`src/rtl/proc_fetch_pkg.sv`:
```
// Shared TinyRV1 fetch-stage definitions: reset PC, FSM state encodings,
// the slot record kept for every in-flight or buffered fetch, and a PC helper.
package proc_fetch_pkg;

  localparam logic [31:0] RESET_ADDR = 32'h0000_0200;

  typedef logic [1:0] fetch_state_t;

  localparam fetch_state_t BOOT  = 2'd0;
  localparam fetch_state_t RUN   = 2'd1;
  localparam fetch_state_t FLUSH = 2'd2;

  typedef struct packed {
    logic [31:0] pc;
    logic [31:0] inst;
    logic        filled;
  } fetch_slot_t;

  function automatic logic [31:0] next_pc(input logic [31:0] pc);
    return pc + 32'd4;
  endfunction

endpackage

```
`src/rtl/proc_fetch_slot_buf.sv`:
```
// In-order slot buffer for the fetch stage: slots are allocated at request time,
// filled by responses in request order, and popped from the head by stage D.
module proc_fetch_slot_buf
  import proc_fetch_pkg::*;
#(
  parameter int p_slots = 4
)(
  input  logic                      clk,
  input  logic                      rst,
  input  logic                      flush,
  input  logic                      alloc,
  input  logic [31:0]               alloc_pc,
  input  logic                      fill,
  input  logic [31:0]               fill_inst,
  input  logic                      pop,
  output fetch_slot_t               head_slot,
  output logic                      head_valid,
  output logic [$clog2(p_slots):0]  count
);

  localparam int PW = $clog2(p_slots);
  localparam int CW = PW + 1;

  fetch_slot_t   slots [p_slots];
  logic [PW-1:0] head_ptr;
  logic [PW-1:0] tail_ptr;
  logic [PW-1:0] fill_ptr;
  logic [CW-1:0] count_q;

  // fill_ptr always trails tail_ptr, so a fill never lands on the slot being allocated
  always_ff @(posedge clk) begin
    if (rst || flush) begin
      head_ptr <= '0;
      tail_ptr <= '0;
      fill_ptr <= '0;
      count_q  <= '0;
      for (int i = 0; i < p_slots; i++) begin
        slots[i] <= '0;
      end
    end else begin
      if (alloc) begin
        slots[tail_ptr] <= '{pc: alloc_pc, inst: 32'h0, filled: 1'b0};
        tail_ptr        <= tail_ptr + PW'(1);
      end
      if (fill) begin
        slots[fill_ptr].inst   <= fill_inst;
        slots[fill_ptr].filled <= 1'b1;
        fill_ptr               <= fill_ptr + PW'(1);
      end
      if (pop) begin
        head_ptr <= head_ptr + PW'(1);
      end
      count_q <= count_q + CW'(alloc) - CW'(pop);
    end
  end

  assign head_slot  = slots[head_ptr];
  assign head_valid = (count_q != '0) && slots[head_ptr].filled;
  assign count      = count_q;

endmodule

```
`src/rtl/proc_fetch_unit.sv`:
```
// TinyRV1 stage-F front end: PC, imem request/response tracking, redirect flush.
// Define PROC_FETCH_PERF_EN to build the fetch/drop performance counters.
module proc_fetch_unit
  import proc_fetch_pkg::*;
#(
  parameter logic [31:0] p_reset_addr = RESET_ADDR,
  parameter int          p_slots      = 4
)(
  input  logic        clk,
  input  logic        rst,
  input  logic        redirect_val,
  input  logic [31:0] redirect_target,
  output logic        imemreq_val,
  input  logic        imemreq_rdy,
  output logic [31:0] imemreq_addr,
  input  logic        imemresp_val,
  input  logic [31:0] imemresp_data,
  output logic        inst_val_D,
  input  logic        inst_rdy_D,
  output logic [31:0] inst_D,
  output logic [31:0] pc_D,
  output logic [31:0] perf_fetch_cnt,
  output logic [31:0] perf_drop_cnt
);

  localparam int CW = $clog2(p_slots) + 1;
  // stale responses from several back-to-back redirects can exceed one buffer's worth
  localparam int DW = CW + 2;

  fetch_state_t  state;
  fetch_state_t  state_next;
  logic [31:0]   pc;
  logic [DW-1:0] inflight;
  logic [DW-1:0] drop_cnt;
  logic [DW-1:0] outstanding;
  logic [DW-1:0] inflight_next;
  logic [DW-1:0] drop_next;

  logic          issue_ok;
  logic          issue_fire;
  logic          resp_fill;
  logic          resp_drop;
  logic          pop;
  logic          head_valid;
  fetch_slot_t   head_slot;
  logic [CW-1:0] count;

  always_comb begin
    issue_ok   = (state != BOOT) && (count < CW'(p_slots)) && !redirect_val;
    issue_fire = issue_ok && imemreq_rdy;
    resp_fill  = imemresp_val && (drop_cnt == '0) && !redirect_val;
    resp_drop  = imemresp_val && (drop_cnt != '0) && !redirect_val;
    inst_val_D = head_valid && !redirect_val;
    pop        = inst_val_D && inst_rdy_D;
  end

  // A redirect turns every outstanding response (older stale ones included) into
  // a drop, except one arriving this very cycle, which the flush swallows.
  always_comb begin
    outstanding   = drop_cnt + inflight;
    drop_next     = drop_cnt;
    inflight_next = inflight;
    if (redirect_val) begin
      drop_next     = outstanding - DW'(imemresp_val);
      inflight_next = '0;
    end else begin
      if (resp_drop) begin
        drop_next = drop_cnt - DW'(1);
      end
      inflight_next = inflight + DW'(issue_fire) - DW'(resp_fill);
    end
  end

  always_comb begin
    state_next = state;
    case (state)
      BOOT:       state_next = RUN;
      RUN, FLUSH: state_next = (drop_next != '0) ? FLUSH : RUN;
      default:    state_next = BOOT;
    endcase
  end

  always_ff @(posedge clk) begin
    if (rst) begin
      state    <= BOOT;
      pc       <= p_reset_addr;
      inflight <= '0;
      drop_cnt <= '0;
    end else begin
      state    <= state_next;
      inflight <= inflight_next;
      drop_cnt <= drop_next;
      if (redirect_val) begin
        pc <= redirect_target;
      end else if (issue_fire) begin
        pc <= next_pc(pc);
      end
    end
  end

  proc_fetch_slot_buf #(
    .p_slots (p_slots)
  ) u_slot_buf (
    .clk        (clk),
    .rst        (rst),
    .flush      (redirect_val),
    .alloc      (issue_fire),
    .alloc_pc   (pc),
    .fill       (resp_fill),
    .fill_inst  (imemresp_data),
    .pop        (pop),
    .head_slot  (head_slot),
    .head_valid (head_valid),
    .count      (count)
  );

  assign imemreq_val  = issue_ok;
  assign imemreq_addr = issue_ok   ? pc             : 32'h0;
  assign inst_D       = inst_val_D ? head_slot.inst : 32'h0;
  assign pc_D         = inst_val_D ? head_slot.pc   : 32'h0;

`ifdef PROC_FETCH_PERF_EN
  logic [31:0] fetch_cnt_q;
  logic [31:0] drop_cnt_q;

  always_ff @(posedge clk) begin
    if (rst) begin
      fetch_cnt_q <= '0;
      drop_cnt_q  <= '0;
    end else begin
      if (pop) begin
        fetch_cnt_q <= fetch_cnt_q + 32'd1;
      end
      if (resp_drop) begin
        drop_cnt_q <= drop_cnt_q + 32'd1;
      end
    end
  end

  assign perf_fetch_cnt = fetch_cnt_q;
  assign perf_drop_cnt  = drop_cnt_q;
`else
  assign perf_fetch_cnt = 32'h0;
  assign perf_drop_cnt  = 32'h0;
`endif

endmodule

```
`config.mk`:
```
export PLATFORM = ihp-sg13g2
export DESIGN_NAME = proc_fetch_unit
export DESIGN_NICKNAME = d
export VERILOG_FILES = /design/src/rtl/proc_fetch_pkg.sv /design/src/rtl/proc_fetch_slot_buf.sv /design/src/rtl/proc_fetch_unit.sv
export SDC_FILE = /design/constraint.sdc
export NUM_CORES = 1
export LEC_CHECK = 0
export ABC_AREA = 1
export BUFFER_PORTS_ARGS = -buffer_cell sg13g2_buf_2
export CAP_MARGIN = 10
export CORE_ASPECT_RATIO = 1.75
export CORE_MARGIN = 25
export CORE_UTILIZATION = 52
export DETAILED_ROUTE_END_ITERATION = 16
export PLACE_DENSITY = 0.83
export SYNTH_ARGS = -nofsm -noshare
export SYNTH_HDL_FRONTEND = slang
export SYNTH_SLANG_ARGS = --single-unit
```
`constraint.sdc`:
```
create_clock -name clk -period 2.2 [get_ports clk]
set_clock_uncertainty 0.15 [all_clocks]
set_input_delay 0.55 -clock clk [delete_from_list [all_inputs] [get_ports clk]]
set_output_delay 0.55 -clock clk [all_outputs]
set_load 0.01 [all_outputs]
```
==> results of run 1 <==
-- synthesized netlist by cell type (all sizes together) --
| cell | number | area, µm² |
|---|---|---|
| a21o | 35 | 445 |
| a21oi | 143 | 1300 |
| a221oi | 14 | 203 |
| a22oi | 17 | 184 |
| and2 | 5 | 45.4 |
| buf | 195 | 1420 |
| dfrbpq | 315 | 15400 |
| inv | 201 | 1100 |
| nand2 | 291 | 2120 |
| nand2b | 124 | 1120 |
| nand3 | 99 | 898 |
| nand3b | 2 | 25.4 |
| nand4 | 6 | 65.3 |
| nor2 | 105 | 762 |
| nor2b | 8 | 72.6 |
| nor3 | 21 | 227 |
| nor4 | 3 | 32.7 |
| o21ai | 355 | 3220 |
| tiehi | 1 | 7.26 |
| tielo | 1 | 7.26 |
| xnor2 | 16 | 232 |
| xor2 | 5 | 72.6 |
-- path summary, 6_finish.rpt --
check                                           to  slack (ns)  cells after the start
max                            pc[30]$_SDFFE_PP0P_       -0.27                     19
min reg2reg  u_slot_buf.slots[1][12]$_SDFFCE_PN0P_        0.14                      2
min          u_slot_buf.slots[1][12]$_SDFFCE_PN0P_        0.14                      2
max reg2reg                    pc[30]$_SDFFE_PP0P_       -0.27                     19
-- cells by family after synthesis --
group,count (synthesis),share of synthesized area
and+or+nand+nor,664,0.185
AOI/OAI and AO/OA,564,0.185
buffers and inverters,396,0.0870
DFF,315,0.532
xor gates and xnor gates,21,0.0105
other,2,0.000501
-- flip-flops by register name (all words and copies together) (netlist names), named ones only --
name and flops:
u_slot_buf.count 3, pc 32, inflight 5, drop_cnt 5
u_slot_buf.slots 260, u_slot_buf.fill_ptr 2, state 2, u_slot_buf.head_ptr 2
u_slot_buf.tail_ptr 2
-- layout make-up --
| type | count | share of cell area |
|---|---|---|
| clock buffers | 50 | 0.0611 |
| inverters | 201 | 0.0304 |
| multi-input cells | 1249 | 0.305 |
| flip-flops and latches | 315 | 0.416 |
| tie cells | 379 | 0.0741 |
| repair buffers | 460 | 0.114 |
-- routing by layer --
| metal | vias to the layer above | track usage | part of all wire |
|---|---|---|---|
| Metal5 | - | 0 | 0 |
| Metal3 | 661 | 0.146 | 0.39 |
| Metal2 | 6940 | 0.287 | 0.54 |
| Metal4 | 0 | 0.00434 | 0.062 |
| Metal1 | 7645 | - | - |
-- stage by stage --
stage	setup WS, ns	setup TNS (ns)	util	std cells
3_5_place_dp	-0.302	-2.81	0.620	2574
5_1_grt	-0.500	-4.40	0.674	2654
6_report	-0.274	-1.62	0.674	2654
4_1_cts	-0.285	-2.24	0.665	2643
2_1_floorplan	-0.0801	-0.223	-	2339
3_3_place_gp	-0.155	-0.894	0.620	2573
-- power by group through the flow --
stage / sequential, mW / combinational (mW) / clock, mW
after floorplan: 8.08 / 0.647 / 0
after detailed placement: 8.10 / 1.01 / 0
after global routing: 8.05 / 1.17 / 5.19
after CTS: 8.04 / 1.02 / 4.99
final: 8.04 / 1.05 / 4.97
after global placement: 8.09 / 0.983 / 0
-- worst max-delay path: stages, from the launching register on --
cell	delay, ns
dfrbpq_2	0.19
nand2_2	0.06
nor3_2	0.09
nand4_1	0.11
buf_2	0.11
nor3_2	0.13
nand4_1	0.15
buf_2	0.12
nor3_2	0.08
nand4_1	0.17
nor3_2	0.13
nand4_1	0.12
buf_2	0.11
nor3_2	0.14
nand3_1	0.18
buf_1	0.10
nand2_1	0.03
nand3_1	0.07
nand2_1	0.04
a21oi_1	0.05
-- timing repair --
action,in CTS,in global routing
pin swaps,6,8
hold buffers,0,0
endpoints found under the setup margin,73,65
resized for setup,26,79
setup buffers,19,19
==> out/metrics.csv, run 1 <==
stage,metric,value,unit
status,run_status,"complete, but fails checks",
status,violations,setup timing,
worst_setup_path,crit_required,2.19,ns
timing,tightest_slew,0.381,ns
placement,place.port_buffers,167,
detailed_routing,wl_metal2,36.6,mm
min_path,min-delay-path-class,register to register,
worst_setup_path,crit_path_end_kind,register,
global_route,grt_max_degree,9,
timing,period_needed,2.47,ns
power,clockPowerShare,0.353,
synth,syn_area,0.0290,mm²
detailed_routing,postRouteWirelength,67.4,mm
min_path,min_from,u_slot_buf.slots[1][12]$_SDFFCE_PN0P_,
floorplanning,die_area,0.0828,mm²
finish,finish.instance_area,0.0371,mm²
floorplanning,die_w,229,µm
clocking,insertion_delay_to_the_later_sink_of_the_worst_skew_pair,0.27,ns
timing,final-max-slew-violation-count,0,
finish,finish.net_count,2725,
synth,ys_ff_latch,315,
power,static-leakage-power,1370,nW
finish,sequential_area,0.0154,mm²
floorplanning,well_tap_count,0,
power,sw_frac_of_total,0.172,
power,power_switching,2.42,mW
worst_setup_path,crit_start,pc[3]$_SDFFE_PP0P_,
global_route,congestion_overflow_gr,0,
timing,finalHoldViolations,0,
finish,post_route_cells_drive_above_1_share,0.145,
power,power,14.1,mW
floorplanning,rows,82,
detailed_routing,firstDrtPassIters,5,
clocking,cts_buffers,49,
placement,place.gp.congestion,0.565,
global_route,number_of_global_route_vias_before_repair,14800,
worst_setup_path,criticalPathCategory,register to register,
detailed_routing,drc,0,
timing,slew_headroom,0.848,
clocking,clk_path_buf_depth,3,
worst_setup_path,critical_path_arrival,2.47,ns
clocking,htreeDepth,3,
finish,final_cell_mix,"o21ai_1, tiehi, dfrbpq_1",
floorplanning,floorplan.initialDensity,0.527,
floorplanning,count_of_pins_on_the_block_boundary,232,
detailed_routing,antenna_violating_nets_post_route,0,
detailed_routing,dr_total_vias,15200,
detailed_routing,drtIter0Drc,989,
placement,post_dp_cell_area,0.0341,mm²
clocking,cts.sink_count,315,
timing,fmax,404,MHz
timing,hold_ws,0.136,ns
floorplanning,core,0.0550,mm²
timing,rsz_0062_raised_after_global_routing,yes,
timing,setup_ws,-0.274,ns
worst_setup_path,regToRegStartpoint,pc[3]$_SDFFE_PP0P_,
detailed_routing,wl_metal3,26.6,mm
synth,synth_cell_type_count,27,
timing,pins_over_their_fanout_limit,0,
global_route,antenna_found_initial,0,
detailed_routing,avgViaCountPerCell,5.74,
synth,post_synth_inst_count,1962,
clocking,root_buffer,buf_16,
finish,antennaDiodeCount,0,
finish,final_common_cell,o21ai_1,
power,sequential_fraction_of_design_power,0.572,
power,p_int,11.6,mW
placement,dp_hpwl,52.7,mm
power,power.combinational.fraction,0.075,
timing,final.period_utilization,1.12,
finish,signed_area_change_from_the_synthesized_netlist_to_the_final_layout,28.0,%
floorplanning,floorplan.die.height,362,µm
clocking,tritoncts,built,
power,ir_worst_vdd,0.00740,V
detailed_routing,wire_per_inst,25.4,µm
finish,multiInputGateArea,0.0113,mm²
finish,layout.filler_cells,2560,
power,power-per-cell-area,379,mW/mm²
clocking,path_clk_slew,0.02,ns
worst_setup_path,critical_path_peak_fanout,4,
flow_run,max_capacitance_violation_count,0,
synth,syn_area_per_cell,14.8,µm²
global_route,grt_pass1_wl,102,mm
global_route,total_routing_usage_reported_by_global_routing,0.106,
worst_setup_path,crit_path_start_kind,register,
synth,yosysWarnings,1,
detailed_routing,metal4_length,4.21,mm
synth,synth-seq-area-share,0.532,
timing,timing.final.setup_violations,8,
Power figures use the tool's default switching activity.
==> run 2: changes to the inputs <==
--- a/config.mk
+++ b/config.mk
@@ -6,7 +6,7 @@
 export NUM_CORES = 1
 export LEC_CHECK = 0
 export ABC_AREA = 1
-export BUFFER_PORTS_ARGS = -buffer_cell sg13g2_buf_2
+export BUFFER_PORTS_ARGS = -buffer_cell sg13g2_buf_4
 export CAP_MARGIN = 10
 export CORE_ASPECT_RATIO = 1.75
 export CORE_MARGIN = 25
==> run 2 against run 1 <==
The run still ends with setup timing unresolved. Register-to-register slack got worse by 0.11 ns. Total power rose by 0.50%. Clock-buffer cell count did not move. Die area did not move. Design area rose by 2.0%. Non-clock buffer count fell by 11. First-iteration DRC count rose by 23%. Worst hold slack got worse by 0.0021 ns. Flip-flop and latch count did not move. Utilization rose by 1.3 points. Clock power barely moved. Global-route usage rose by 0.25 points. Critical endpoint is now pc[31]$_SDFFE_PP0P_. Largest power group unchanged.
==> out/metrics.csv, run 2 (same netlist as run 1, synthesis figures left out) <==
stage,metric,value,unit,change
detailed_routing,dr_total_vias,15200,,about the same
detailed_routing,postRouteWirelength,68.4,mm,was 67.4 mm
timing,rsz_0062_raised_after_global_routing,yes,,unchanged
clocking,cts.sink_count,315,,unchanged
finish,multiInputGateArea,0.0112,mm²,was 0.0113 mm²
power,power-per-cell-area,373,mW/mm²,was 379 mW/mm²
power,static-leakage-power,1330,nW,was 1370 nW
clocking,tritoncts,built,,unchanged
worst_setup_path,crit_start,pc[3]$_SDFFE_PP0P_,,unchanged
worst_setup_path,critical_path_peak_fanout,4,,unchanged
floorplanning,die_w,229,µm,unchanged
timing,tightest_slew,0.460,ns,was 0.381 ns
worst_setup_path,critical_path_arrival,2.57,ns,was 2.47 ns
worst_setup_path,crit_path_start_kind,register,,unchanged
timing,period_needed,2.58,ns,was 2.47 ns
power,ir_worst_vdd,0.0111,V,was 0.00740 V
timing,timing.final.setup_violations,12,,was 8
detailed_routing,avgViaCountPerCell,5.76,,was 5.74
worst_setup_path,crit_path_end_kind,register,,unchanged
global_route,antenna_found_initial,0,,unchanged
finish,utilization,0.688,,was 0.674
floorplanning,rows,82,,unchanged
detailed_routing,wire_per_inst,25.9,µm,was 25.4 µm
clocking,clk_path_buf_depth,3,,unchanged
clocking,insertion_delay_to_the_later_sink_of_the_worst_skew_pair,0.27,ns,about the same
finish,finish.instance_area,0.0379,mm²,was 0.0371 mm²
min_path,min-delay-path-class,register to register,,unchanged
finish,reg_top3,"u_slot_buf.slots x260, pc x32",,unchanged
timing,final.period_utilization,1.17,,was 1.12
placement,post_dp_cell_area,0.0350,mm²,was 0.0341 mm²
clocking,cts_buffers,49,,unchanged
power,p_int,11.7,mW,was 11.6 mW
timing,final-max-slew-violation-count,0,,unchanged
timing,fmax,387,MHz,was 404 MHz
power,clockPowerShare,0.354,,was 0.353
clocking,cts_hold_buffers,0,,unchanged
floorplanning,floorplan.initialDensity,0.527,,unchanged
worst_setup_path,regToRegStartpoint,pc[3]$_SDFFE_PP0P_,,unchanged
global_route,total_routing_usage_reported_by_global_routing,0.108,,was 0.106
power,power,14.1,mW,about the same
placement,place.port_buffers,167,,unchanged
worst_setup_path,ff2ff_setup_slack,-0.38,ns,was -0.27 ns
global_route,grt_max_degree,9,,unchanged
placement,dp.cells,2576,,was 2574
placement,place_ws,-0.271,ns,was -0.302 ns
power,sw_frac_of_total,0.174,,was 0.172
power,sequential_fraction_of_design_power,0.569,,was 0.572
worst_setup_path,reg2regPathDepth,18,,was 19
floorplanning,well_tap_count,0,,unchanged
floorplanning,count_of_pins_on_the_block_boundary,232,,unchanged
timing,pins_over_their_fanout_limit,0,,unchanged
global_route,grt_pass1_wl,104,mm,was 102 mm
detailed_routing,antenna_violating_nets_post_route,0,,unchanged
worst_setup_path,criticalPathCategory,register to register,,unchanged
detailed_routing,drtIter0Drc,1217,,was 989
finish,layout.filler_cells,2548,,was 2560
finish,finish.net_count,2714,,was 2725
finish,final_common_cell,o21ai_1,,unchanged
status,violations,setup timing,,unchanged
detailed_routing,firstDrtPassIters,5,,unchanged
finish,post_route_cells_drive_above_1_share,0.141,,was 0.145
floorplanning,core,0.0550,mm²,unchanged
finish,final_cell_mix,"o21ai_1, tiehi, dfrbpq_1",,unchanged
timing,finalHoldViolations,0,,unchanged
finish,signed_area_change_from_the_synthesized_netlist_to_the_final_layout,30.6,%,was 28.0%
timing,slew_headroom,0.816,,was 0.848
clocking,htreeDepth,3,,unchanged
finish,final_cells,2643,,was 2654
power,power_switching,2.46,mW,was 2.42 mW
detailed_routing,drc,0,,unchanged
placement,dp_hpwl,53.7,mm,was 52.7 mm
timing,timing.setup.tns,-3.16,ns,was -1.62 ns
finish,top_register,u_slot_buf.slots,,unchanged
power,power.combinational.fraction,0.077,,was 0.075
clocking,root_buffer,buf_16,,unchanged
worst_setup_path,critPathCapture,pc[31]$_SDFFE_PP0P_,,was pc[30]$_SDFFE_PP0P_
flow_run,max_capacitance_violation_count,0,,unchanged
finish,largest_register_ffs,260,,unchanged
floorplanning,die_area,0.0828,mm²,unchanged
global_route,number_of_global_route_vias_before_repair,14900,,was 14800
floorplanning,floorplan.die.height,362,µm,unchanged
worst_setup_path,worstReg2RegEnd,pc[31]$_SDFFE_PP0P_,,was pc[30]$_SDFFE_PP0P_
timing,hold_ws,0.134,ns,was 0.136 ns
worst_setup_path,crit_required,2.19,ns,about the same
global_route,congestion_overflow_gr,0,,unchanged
timing,setup_ws,-0.383,ns,was -0.274 ns
clocking,path_clk_slew,0.02,ns,about the same
placement,place.gp.congestion,0.556,,was 0.565
finish,sequential_area,0.0154,mm²,unchanged
status,run_status,"complete, but fails checks",,unchanged
finish,antennaDiodeCount,0,,unchanged
## run 2: changes by cell type in the layout (fill, tap and decap cells not counted), moves of 2 or more
| cell | before | now |
|---|---|---|
| nand2_1 | 282 | 286 |
| inv_2 | 6 | 10 |
| buf_2 | 215 | 54 |
| buf_4 | 22 | 188 |
| a21oi_1 | 98 | 114 |
| inv_4 | 4 | 2 |
| nand2_2 | 9 | 5 |
| inv_1 | 191 | 189 |
| buf_1 | 203 | 186 |
| a21oi_2 | 45 | 29 |
## run 2: layout make-up
cell class | count | share of cell area
Sequential cell | 315 | 0.408
Inverter | 201 | 0.0297
Tie cell | 379 | 0.0727
Clock buffer | 50 | 0.0599
Timing Repair Buffer | 449 | 0.134
Multi-Input combinational cell | 1249 | 0.296
## run 2: how the worst min path moves through the flow
stage / cells past startpoint / slack (ns) / endpoint / startpoint
after floorplan: 2 / 0.12 / u_slot_buf.slots[1][34]$_SDFFCE_PN0P_ / u_slot_buf.slots[1][34]$_SDFFCE_PN0P_
after global placement: 2 / 0.13 / u_slot_buf.slots[0][37]$_SDFFCE_PN0P_ / u_slot_buf.slots[0][37]$_SDFFCE_PN0P_
after detailed placement: 2 / 0.13 / u_slot_buf.slots[1][3]$_SDFFCE_PN0P_ / u_slot_buf.slots[1][3]$_SDFFCE_PN0P_
after CTS: 2 / 0.14 / u_slot_buf.slots[1][33]$_SDFFCE_PN0P_ / u_slot_buf.slots[1][33]$_SDFFCE_PN0P_
after global routing: 2 / 0.15 / u_slot_buf.slots[1][33]$_SDFFCE_PN0P_ / u_slot_buf.slots[1][33]$_SDFFCE_PN0P_
final: 2 / 0.13 / u_slot_buf.slots[1][33]$_SDFFCE_PN0P_ / u_slot_buf.slots[1][33]$_SDFFCE_PN0P_
## run 2: power groups by stage
stage          Combinational, mW  Sequential (mW)  Clock, mW
4_1_cts                     1.06             8.04       5.02
2_1_floorplan              0.647             8.08          0
3_3_place_gp                1.02             8.09          0
5_1_grt                     1.21             8.05       5.22
6_report                    1.09             8.04       5.00
3_5_place_dp                1.05             8.10          0
## run 2: repair_timing
item	in CTS	in global routing
setup buffers	17	11
pin swaps	5	9
setup endpoints to repair	68	89
hold endpoints to repair	0	0
gates resized for setup	35	65
## run 2: worst max-delay path, cell delays in order (launching register included)
cell and delay [ns]:
dfrbpq_2 0.19, nand2_2 0.06, nor3_2 0.10, nand4_1 0.15, buf_2 0.12, nor3_2 0.12, nand4_1 0.19, buf_2 0.14
nor3_2 0.09, nand4_1 0.12, buf_2 0.11, nor3_2 0.11, nand4_1 0.11, buf_2 0.11, nor3_2 0.14, nand3_1 0.17
o21ai_1 0.12, nand3_1 0.10, o21ai_1 0.05
## run 2: metal layers
| layer | part of all wire | global-route usage | routed length (µm) | vias up |
|---|---|---|---|---|
| Metal5 | 0 | 0 | 0 | - |
| Metal4 | 0.070 | 0.00936 | 4770 | 2 |
| Metal2 | 0.53 | 0.288 | 36500 | 6912 |
| Metal3 | 0.40 | 0.150 | 27100 | 686 |
| Metal1 | - | - | - | 7611 |
